[src/rtl/proc_control.sv]
// Control FSM for the 9-bit bus processor: steps mv/mvi/add/sub/mvnz through T0..T3,
// decodes per-step enables from state and IR, and counts retired instructions.
module proc_control #(
    parameter int N               = 9,
    parameter bit HALT_ON_ILLEGAL = 1'b0,
    parameter int CNT_W           = 16
) (
    input  logic             Clock_i,
    input  logic             Reset_i,
    input  logic             Run_i,
    input  logic [N-1:0]     IR_i,
    input  logic             GNZ_i,
    output logic             IRin_o,
    output logic [7:0]       Rin_o,
    output logic [7:0]       Rout_o,
    output logic             Gout_o,
    output logic             DINout_o,
    output logic             Ain_o,
    output logic             Gin_o,
    output logic             AddSub_o,
    output logic             Done_o,
    output logic             Illegal_o,
    output logic             Halted_o,
    output logic [CNT_W-1:0] InstrCount_o
);

    typedef enum logic [2:0] {T0, T1, T2, T3, HALT} state_t;

    localparam logic [2:0] OP_MV   = 3'b000;
    localparam logic [2:0] OP_MVI  = 3'b001;
    localparam logic [2:0] OP_ADD  = 3'b010;
    localparam logic [2:0] OP_SUB  = 3'b011;
    localparam logic [2:0] OP_MVNZ = 3'b100;

    state_t             state_q, state_d;
    logic [CNT_W-1:0]   count_q;

    logic [2:0] opI, opX, opY;
    logic [7:0] xHot, yHot;

    logic       irinDec, goutDec, dinoutDec, ainDec, ginDec, addSubDec;
    logic       doneDec, illegalDec, haltedDec;
    logic [7:0] rinDec, routDec;

    assign opI  = IR_i[8:6];
    assign opX  = IR_i[5:3];
    assign opY  = IR_i[2:0];
    assign xHot = 8'd1 << opX;
    assign yHot = 8'd1 << opY;

    always_comb begin
        state_d    = T0;
        irinDec    = 1'b0;
        rinDec     = 8'd0;
        routDec    = 8'd0;
        goutDec    = 1'b0;
        dinoutDec  = 1'b0;
        ainDec     = 1'b0;
        ginDec     = 1'b0;
        addSubDec  = 1'b0;
        doneDec    = 1'b0;
        illegalDec = 1'b0;
        haltedDec  = 1'b0;
        case (state_q)
            T0: begin
                irinDec = Run_i;
                state_d = Run_i ? T1 : T0;
            end
            T1: begin
                case (opI)
                    OP_MV: begin
                        routDec = yHot;
                        rinDec  = xHot;
                        doneDec = 1'b1;
                    end
                    OP_MVI: begin
                        dinoutDec = 1'b1;
                        rinDec    = xHot;
                        doneDec   = 1'b1;
                    end
                    OP_ADD, OP_SUB: begin
                        routDec = xHot;
                        ainDec  = 1'b1;
                        state_d = T2;
                    end
                    OP_MVNZ: begin
                        doneDec = 1'b1;
                        if (GNZ_i) begin
                            routDec = yHot;
                            rinDec  = xHot;
                        end
                    end
                    default: begin
                        illegalDec = 1'b1;
                        doneDec    = 1'b1;
                        state_d    = HALT_ON_ILLEGAL ? HALT : T0;
                    end
                endcase
            end
            T2: begin
                routDec   = yHot;
                ginDec    = 1'b1;
                addSubDec = (opI == OP_SUB);
                state_d   = T3;
            end
            T3: begin
                goutDec = 1'b1;
                rinDec  = xHot;
                doneDec = 1'b1;
            end
            HALT: begin
                haltedDec = 1'b1;
                state_d   = HALT;
            end
            default: state_d = T0;
        endcase
    end

    // Reset blanks every decoded output in the same cycle, not just from the next edge.
    assign IRin_o       = irinDec    & ~Reset_i;
    assign Rin_o        = rinDec     & {8{~Reset_i}};
    assign Rout_o       = routDec    & {8{~Reset_i}};
    assign Gout_o       = goutDec    & ~Reset_i;
    assign DINout_o     = dinoutDec  & ~Reset_i;
    assign Ain_o        = ainDec     & ~Reset_i;
    assign Gin_o        = ginDec     & ~Reset_i;
    assign AddSub_o     = addSubDec  & ~Reset_i;
    assign Done_o       = doneDec    & ~Reset_i;
    assign Illegal_o    = illegalDec & ~Reset_i;
    assign Halted_o     = haltedDec  & ~Reset_i;
    assign InstrCount_o = count_q;

    always_ff @(posedge Clock_i) begin
        if (Reset_i) begin
            state_q <= T0;
            count_q <= '0;
        end else begin
            state_q <= state_d;
            if (doneDec) begin
                count_q <= count_q + {{(CNT_W-1){1'b0}}, 1'b1};
            end
        end
    end

endmodule

[config.mk]
export PLATFORM = ihp-sg13g2
export DESIGN_NAME = proc_control
export DESIGN_NICKNAME = d
export VERILOG_FILES = /design/src/rtl/proc_control.sv
export SDC_FILE = /design/constraint.sdc
export NUM_CORES = 1
export LEC_CHECK = 0
export ABC_CLOCK_PERIOD_IN_PS = 2100
export BUFFER_PORTS_ARGS = -buffer_cell sg13g2_buf_1
export CORE_UTILIZATION = 23
export DETAILED_ROUTE_END_ITERATION = 8
export GPL_ROUTABILITY_DRIVEN = 0
export PLACE_DENSITY = 0.4
export SLEW_MARGIN = 20
export SYNTH_ARGS = -nofsm -noshare
export SYNTH_HDL_FRONTEND = slang
export SYNTH_SLANG_ARGS = --single-unit
[constraint.sdc]
create_clock -name Clock_i -period 2.1 [get_ports Clock_i]
set_clock_uncertainty 0.2 [all_clocks]
set_input_delay 0.105 -clock Clock_i [delete_from_list [all_inputs] [get_ports Clock_i]]
set_output_delay 0.105 -clock Clock_i [all_outputs]
set_load 0.02 [all_outputs]
==> flow_summary.toml, run 1 <==
[run_status]
outcome = "completed"

[power_and_ir_drop]
seqPwrFrac = 0.675
switchingPower_w = 0.0001333
p_comb_frac = 0.083
powerDensity_nw_per_um2 = 242.2
switching_share = 0.1811
cellLeakagePower_nw = 470.8
p_int_w = 0.0006024
clockPowerShare = 0.242
peakVddDrop_mv = 1.221

[synth]
synth_compound_area_frac = 0.1074
syn-cell-area_um2 = 2468
seq_area_frac_synth = 0.3772
muxShareOfSynthArea = 0.07353
synth-xor-area-share = 0.01176
synthSimpleGateAreaFrac = 0.3618
syn_avg_cell_area_um2 = 14.35
ys_warn_count = 1
synth_comb_area_leader = "simple AND/OR/NAND/NOR gates"
ys_ff_latch = 19
synthCells = 172
ys_types = 28
synthFlopType = "dfrbpq_1"

[critical_path]
r2r_end = "InstrCount_o[11]$_SDFFE_PP0P_"
crit_arrival_ns = 1.41
cp-start-kind = "flip-flop"
crit_required_ns = 1.79
rrSetupSlack_ns = 0.66
crit_fanout = 8
regToRegStartpoint = "state_q[1]$_SDFF_PP0_"
reg2reg_depth = 5
path_class = "reg2out"
cp-end-kind = "output pin"

[run]
drv_cap = 0

[sta]
hold_violations = 0
setup_ws_ns = 0.3882
tns_ns = 0
post-route-period-util = 0.8151
drv_fanout = 0
maxSlewViolCount = 0
grt_setup_unrepaired = "no"
tightestPinTransition_ns = 0.3229
timing.slew.headroom = 0.8712
setup_viol = 0
timing.fmax_mhz = 584.2
fin_crit_ns = 1.712

[clock_network]
insertion_delay_ns = 0.19
cts_tree = "done"
cts_buffers = 5
ctsLongestPathBuffers = 2
cts-resized-gates = 0
cts_root_buffer = "buf_4"
htree_levels = 2
path_clk_slew_ns = 0.04
cts_setup_buffers = 0
cts_sinks = 19
postCtsHoldBufs = 1

[global_routing]
grt_pass1_vias = 1441
grt_max_degree = 9
grt_overflow = 0
antenna_found_initial = 0
grt_util_all_layers = 0.04111
grt_pass1_wl_um = 8848

[placement]
port_buffers = 53
dp_hpwl_um = 4523
pre_cts_slack_ns = 0.5937
dp_cells = 242

[cells_and_area]
final_util = 0.2885
fin_nets = 263
mostFrequentLayoutCells = "buf_1, dfrbpq_1, tiehi, nor2_1, nor3_1"
diodes = 0
areaGrowthSynthToFinish_pct = 23.16
fin_cells = 249
drive_above_1_share = 0.03614
layout_commonest_cell = "buf_1"

[drt]
drtPass1Iterations = 4
antenna_left = 0
wirelength_um = 5564
detail_route.wl_per_cell_um = 22.35
drc = 0
drtIter0Drc = 72
vias = 1374
vias_per_cell = 5.518

[min_path]
worstHoldStart = "Reset_i"
whs_endpoint = "InstrCount_o[14]$_SDFFE_PP0P_"
holdPathStages = 3
worstHoldPathType = "in2reg"

[floorplanning]
fp.dieH_um = 138.6
start_util = 0.2343
taps = 0
die_x_um = 138.6
die-area_um2 = 19200
rows = 27
core_area_um2 = 10530
io_pins = 54
-- per-stage QoR --
step                      area [um2]  power [W]  hold slack (ns)
final                           3039  0.0007362          0.04734
after detailed placement        2945  0.0005633           0.1305
after CTS                       3039  0.0007455          0.05218
after global routing            3039  0.0007676          0.07071
after global placement          2945  0.0005638           0.1298
after floorplan                 2598  0.0005424          0.06366
-- per-layer routing --
layer,vias to the layer above,track usage,part of all wire,routed length (um)
Metal1,763,-,-,-
Metal2,607,0.09917,0.51,2861
Metal3,4,0.06882,0.48,2688
Metal4,0,0,0.0025,14
Metal5,-,0,0,0
-- kinds of logic (layout without fill, tap and decap cells) --
kind of cell	Yosys count	count (layout)
DFF	19	19
xor gates and xnor gates	2	2
and+or+nand+nor	94	94
AOI/OAI and AO/OA	25	25
muxes	10	10
buffers and inverters	21	80
other	1	19
-- registers in the layout (all words and copies together) (netlist names) --
signal and cells:
InstrCount_o 16, state_q 3
-- layout make-up --
| type | count | area (um2) |
|---|---|---|
| tie cells | 19 | 137.9 |
| multi-input cells | 131 | 1368 |
| inverters | 13 | 72.58 |
| flip-flops and latches | 19 | 930.8 |
| repair buffers | 61 | 451.8 |
| fillers | 752 | 7493 |
| clock buffers | 5 | 72.58 |
| clock inverters | 1 | 5.443 |
-- worst max-delay path, stage by stage (launching register included) --
cell	delay [ns]
dfrbpq_1	0.26
nor2_2	0.16
nand4_1	0.33
inv_2	0.11
nand4_1	0.14
o21ai_1	0.06
buf_1	0.14
-- synthesized netlist by cell type, types with 3 or more instances --
| cell | number | area (um2) |
|---|---|---|
| nand3_1 | 6 | 54.43 |
| buf_1 | 5 | 36.29 |
| nand4_1 | 11 | 119.8 |
| or2_1 | 3 | 27.22 |
| mux2_1 | 10 | 181.4 |
| inv_1 | 12 | 65.32 |
| a21oi_1 | 7 | 63.50 |
| nand2b_1 | 5 | 45.36 |
| nor4_1 | 9 | 97.98 |
| nor3_1 | 15 | 136.1 |
| nand3b_1 | 5 | 63.50 |
| nor2b_1 | 10 | 90.72 |
| nand2_1 | 7 | 50.80 |
| o21ai_1 | 8 | 72.58 |
| dfrbpq_1 | 19 | 930.8 |
| nor2_1 | 17 | 123.4 |
| a21o_1 | 9 | 114.3 |
-- power by group through the flow --
stage	registers (W)	clock network [W]	logic [W]
floorplan	0.000503	0	0.0000393
global placement	0.000503	0	0.0000606
finish	0.000497	0.000178	0.0000613
CTS	0.000497	0.000187	0.0000615
detailed placement	0.000503	0	0.0000601
global route	0.000497	0.000201	0.0000699
-- worst max-delay path by stage --
stage | startpoint | endpoint
floorplan | InstrCount_o[1]$_SDFFE_PP0P_ | InstrCount_o[14]$_SDFFE_PP0P_
global placement | state_q[1]$_SDFF_PP0_ | Rout_o[5]
detailed placement | state_q[1]$_SDFF_PP0_ | Rout_o[5]
CTS | state_q[1]$_SDFF_PP0_ | Rout_o[5]
global route | state_q[1]$_SDFF_PP0_ | Rout_o[4]
finish | state_q[1]$_SDFF_PP0_ | Rout_o[4]
Power figures use the tool's default switching activity.
==> run 2, diff against run 1 <==
- ABC_CLOCK_PERIOD_IN_PS: 2100 -> 1600
- clock period: 2.1 -> 1.6 ns (I/O delays scaled with it)
==> run 2 against run 1 <==
Non-clock buffer count is 5 higher. Cell count grew 2.0%. First-iteration DRC count down 14%. Largest power group unchanged.
==> flow_summary.toml, run 2 (same netlist as run 1, synthesis figures left out) <==
[run_status]
outcome = "completed"

[drt]
vias_per_cell = 5.539
drtPass1Iterations = 4
drc = 0
drtIter0Drc = 62
vias = 1407
antenna_left = 0
wirelength_um = 5704
detail_route.wl_per_cell_um = 22.46

[cells_and_area]
layout_commonest_cell = "buf_1"
diodes = 0
areaGrowthSynthToFinish_pct = 25.29
mostFrequentLayoutCells = "buf_1, dfrbpq_1, tiehi, nor2_1, nor3_1"
n_fill_cell = 756
drive_above_1_share = 0.04724
fin_cells = 254
fin_nets = 268
ff_latch_area_um2 = 930.8
largest_reg_flops = 16
multiInputGateArea_um2 = 1372
final_util = 0.2935

[critical_path]
path_class = "reg2out"
crit_path_frequent_cell = "nand4_1"
crit_arrival_ns = 1.18
crit_fanout = 7
crit_family = "buffers and inverters"
cp.buffers_inverters = 3
crit_required_ns = 1.32
cpPeakStageDelay_ns = 0.25
cp-start-kind = "flip-flop"
crit_path_cell_trace = "nor2_2, nand4_1, buf_2, inv_2, nand4_1, o21ai_1, buf_1"
crit_path_top_delay_cell = "dfrbpq_1"
cp-end-kind = "output pin"

[floorplanning]
io_pins = 54
start_util = 0.2343
core_area_um2 = 10530
die_x_um = 138.6
taps = 0
die-area_um2 = 19200
fp.dieH_um = 138.6
rows = 27

[run]
drv_cap = 0

[sta]
tns_ns = 0
hold_violations = 0
drv_fanout = 0
timing.fmax_mhz = 683.7
tightestPinTransition_ns = 0.2305
setup_viol = 0
post-route-period-util = 0.9142
maxSlewViolCount = 0
timing.slew.headroom = 0.9081
grt_setup_unrepaired = "no"
hold_ws_ns = 0.04786
fin_crit_ns = 1.463

[power_and_ir_drop]
peakVddDrop_mv = 2.006
cellLeakagePower_nw = 464.4
powerDensity_nw_per_um2 = 311.6
power.total_w = 0.0009634

[placement]
port_buffers = 53
dp_cells = 245
dp_hpwl_um = 4657

[clock_network]
cts_sinks = 19
cts_buffers = 5
cts_root_buffer = "buf_4"
ctsLongestPathBuffers = 2
path_clk_slew_ns = 0.04
insertion_delay_ns = 0.19
htree_levels = 2
cts_tree = "done"

[global_routing]
antenna_found_initial = 0
grt_overflow = 0
grt_pass1_vias = 1475
grt_pass1_wl_um = 9122
grt_util_all_layers = 0.04242
grt_max_degree = 9

[min_path]
worstHoldPathType = "in2reg"
run 2: layer usage:
layer / vias up / wire length [um] / track usage / part of all wire
Metal1: 775 / - / - / -
Metal2: 621 / 2954 / 0.1028 / 0.52
Metal3: 11 / 2732 / 0.07065 / 0.48
Metal4: 0 / 16 / 0 / 0.0028
Metal5: - / 0 / 0 / 0
run 2: area by class of cell:
cell class,count,area share
Multi-Input combinational cell,131,0.4437
Sequential cell,19,0.3011
Timing Repair Buffer,66,0.1620
Tie cell,19,0.04460
Clock buffer,5,0.02347
Inverter,13,0.02347
Clock inverter,1,0.001761
run 2: where the power goes:
group	internal (W)	total [W]	switching, W
Clock	0.000117	0.000225	0.000108
Combinational	0.0000287	0.0000857	0.0000569
Sequential	0.000648	0.000652	0.00000421
run 2: worst register-to-register path, delay by kind of cell (launching register included):
kind                   cells  stage delay [ns]
AOI/OAI and AO/OA          1             0.22
buffers and inverters      2             0.26
DFF                        1             0.27
muxes                      1             0.19
and+or+nand+nor            2             0.20
run 2: final timing paths:
path	cells past startpoint	start	slack (ns)	end
setup / recovery	7	state_q[2]$_SDFF_PP0_	0.14	Rout_o[6]
hold / removal	4	Reset_i	0.05	state_q[1]$_SDFF_PP0_
setup reg to reg	6	state_q[1]$_SDFF_PP0_	0.15	InstrCount_o[6]$_SDFFE_PP0P_
hold reg to reg	2	InstrCount_o[8]$_SDFFE_PP0P_	0.14	InstrCount_o[8]$_SDFFE_PP0P_
run 2: per-stage QoR:
stage / setup WS, ns / area [um2]
after floorplan: 0.2447 / 2598
after global placement: 0.1920 / 2967
after detailed placement: 0.1959 / 2967
after CTS: 0.04245 / 3077
after global routing: 0.004180 / 3092
final: 0.1373 / 3092
run 2: timing repair:
item / CTS / global route
setup buffers: 0 / 1
hold endpoints to repair: 3 / 0
setup endpoints to repair: 0 / 8
hold buffers: 2 / 0
gates resized for setup: 0 / 3
==> run 3, diff against run 2 <==
- MAX_ROUTING_LAYER: default -> Metal4
==> run 3 against run 2 <==
Non-clock buffer count is the same. Combinational power barely moved. Via count fell by 0.78%. Worst hold slack improved by 0.0037 ns. Register-to-register slack about the same. Count of clock-buffer cells in the layout stayed put. First-iteration DRC count rose by 15%. Final area unchanged. Die area stayed put. Routed wire length down 0.18%. Critical path depth is the same. Core utilization unchanged. Largest cell class unchanged. Highest routed layer unchanged.
==> flow_summary.toml, run 3 (same netlist as run 1, synthesis figures left out) <==
[sta]
drv_fanout = 0
fin_crit_ns = 1.462
timing.slew.headroom = 0.9081
grt_setup_unrepaired = "no"
post-route-period-util = 0.9136
hold_violations = 0
maxSlewViolCount = 0
tns_ns = 0
tightestPinTransition_ns = 0.2305
hold_ws_ns = 0.05152
setup_viol = 0
timing.fmax_mhz = 684.1

[power_and_ir_drop]
cellLeakagePower_nw = 464.4
powerDensity_nw_per_um2 = 311.9
peakVddDrop_mv = 2.034

[cells_and_area]
layout_commonest_cell = "buf_1"
mostFrequentLayoutCells = "buf_1, dfrbpq_1, tiehi, nor2_1, nor3_1"
areaGrowthSynthToFinish_pct = 25.29
largest_reg_flops = 16
ff_latch_area_um2 = 930.8
diodes = 0
drive_above_1_share = 0.04724
n_fill_cell = 756
fin_nets = 268
multiInputGateArea_um2 = 1372

[clock_network]
cts_sinks = 19
cts_buffers = 5
cts_root_buffer = "buf_4"
cts_tree = "done"
insertion_delay_ns = 0.19
ctsLongestPathBuffers = 2
htree_levels = 2
path_clk_slew_ns = 0.04

[min_path]
worstHoldPathType = "in2reg"
holdPathStages = 4
worstHoldStart = "Reset_i"

[drt]
wirelength_um = 5694
antenna_left = 0
detail_route.wl_per_cell_um = 22.42
drc = 0
drtIter0Drc = 71
vias_per_cell = 5.496
drtPass1Iterations = 4
vias = 1396

[floorplanning]
fp.dieH_um = 138.6
rows = 27
start_util = 0.2343
io_pins = 54
taps = 0
core_area_um2 = 10530
die_x_um = 138.6
die-area_um2 = 19200

[global_routing]
grt_pass1_vias = 1487
grt_max_degree = 9
grt_util_all_layers = 0.05910
antenna_found_initial = 0
grt_pass1_wl_um = 9151
grt_overflow = 0

[critical_path]
path_class = "reg2out"
worstSetupStartpoint = "state_q[2]$_SDFF_PP0_"
cp-start-kind = "flip-flop"
crit_arrival_ns = 1.18
crit_required_ns = 1.32
reg2reg_depth = 6
regToRegStartpoint = "state_q[1]$_SDFF_PP0_"
crit_fanout = 7
cp-end-kind = "output pin"

[placement]
port_buffers = 53
dp_hpwl_um = 4657

[run_status]
outcome = "completed"

[run]
drv_cap = 0
==> run 3: layer usage <==
metal   wire length (um)  track usage  vias up
Metal3              2724      0.07083        8
Metal2              2952       0.1026      614
Metal5                 0            -        -
Metal4                17            0        0
Metal1                 -            -      774
==> run 3: final timing paths <==
kind                                                endpoint  slack, ns
worst min register to register  InstrCount_o[0]$_SDFFE_PP0P_       0.14
worst min-delay path                   state_q[1]$_SDFF_PP0_       0.05
worst max register to register  InstrCount_o[6]$_SDFFE_PP0P_       0.16
worst max-delay path                               Rout_o[6]       0.14
==> run 3: what timing repair did <==
| action | in CTS | in global routing |
|---|---|---|
| endpoints found under the setup margin | 0 | 8 |
| hold buffers | 2 | 0 |
| endpoints found under the hold margin | 3 | 0 |
| setup buffers | 0 | 1 |
| resized for setup | 0 | 3 |
==> run 3: final cells by class <==
cell class | instances | share of cell area
inverter | 13 | 0.02347
multi-input combinational | 131 | 0.4437
clock inverter | 1 | 0.001761
timing repair buffer | 66 | 0.1620
sequential | 19 | 0.3011
tie | 19 | 0.04460
clock buffer | 5 | 0.02347
==> run 3: worst max-delay path: stages, from the launching register on <==
cell and delay (ns):
dfrbpq_1 0.25, nor2_2 0.10, nand4_1 0.12, buf_2 0.13, inv_2 0.06, nand4_1 0.11
o21ai_1 0.06, buf_1 0.15
==> run 3: through the flow <==
step | cell area (um2) | utilization | instances | worst slack (ns) | power [W]
floorplan | 2598 | - | 190 | 0.2447 | 0.0007120
global placement | 2967 | 0.2817 | 245 | 0.1920 | 0.0007414
detailed placement | 2967 | 0.2817 | 245 | 0.1959 | 0.0007409
CTS | 3077 | 0.2922 | 253 | 0.04245 | 0.0009730
global route | 3092 | 0.2935 | 254 | 0.004213 | 0.001008
finish | 3092 | 0.2935 | 254 | 0.1383 | 0.0009642
==> run 3: power by group <==
part / total (W) / internal (W) / switching [W]
combinational: 0.0000856 / 0.0000287 / 0.0000569
clock: 0.000226 / 0.000117 / 0.000109
sequential: 0.000652 / 0.000648 / 0.00000419
total: 0.000964 / 0.000793 / 0.000170
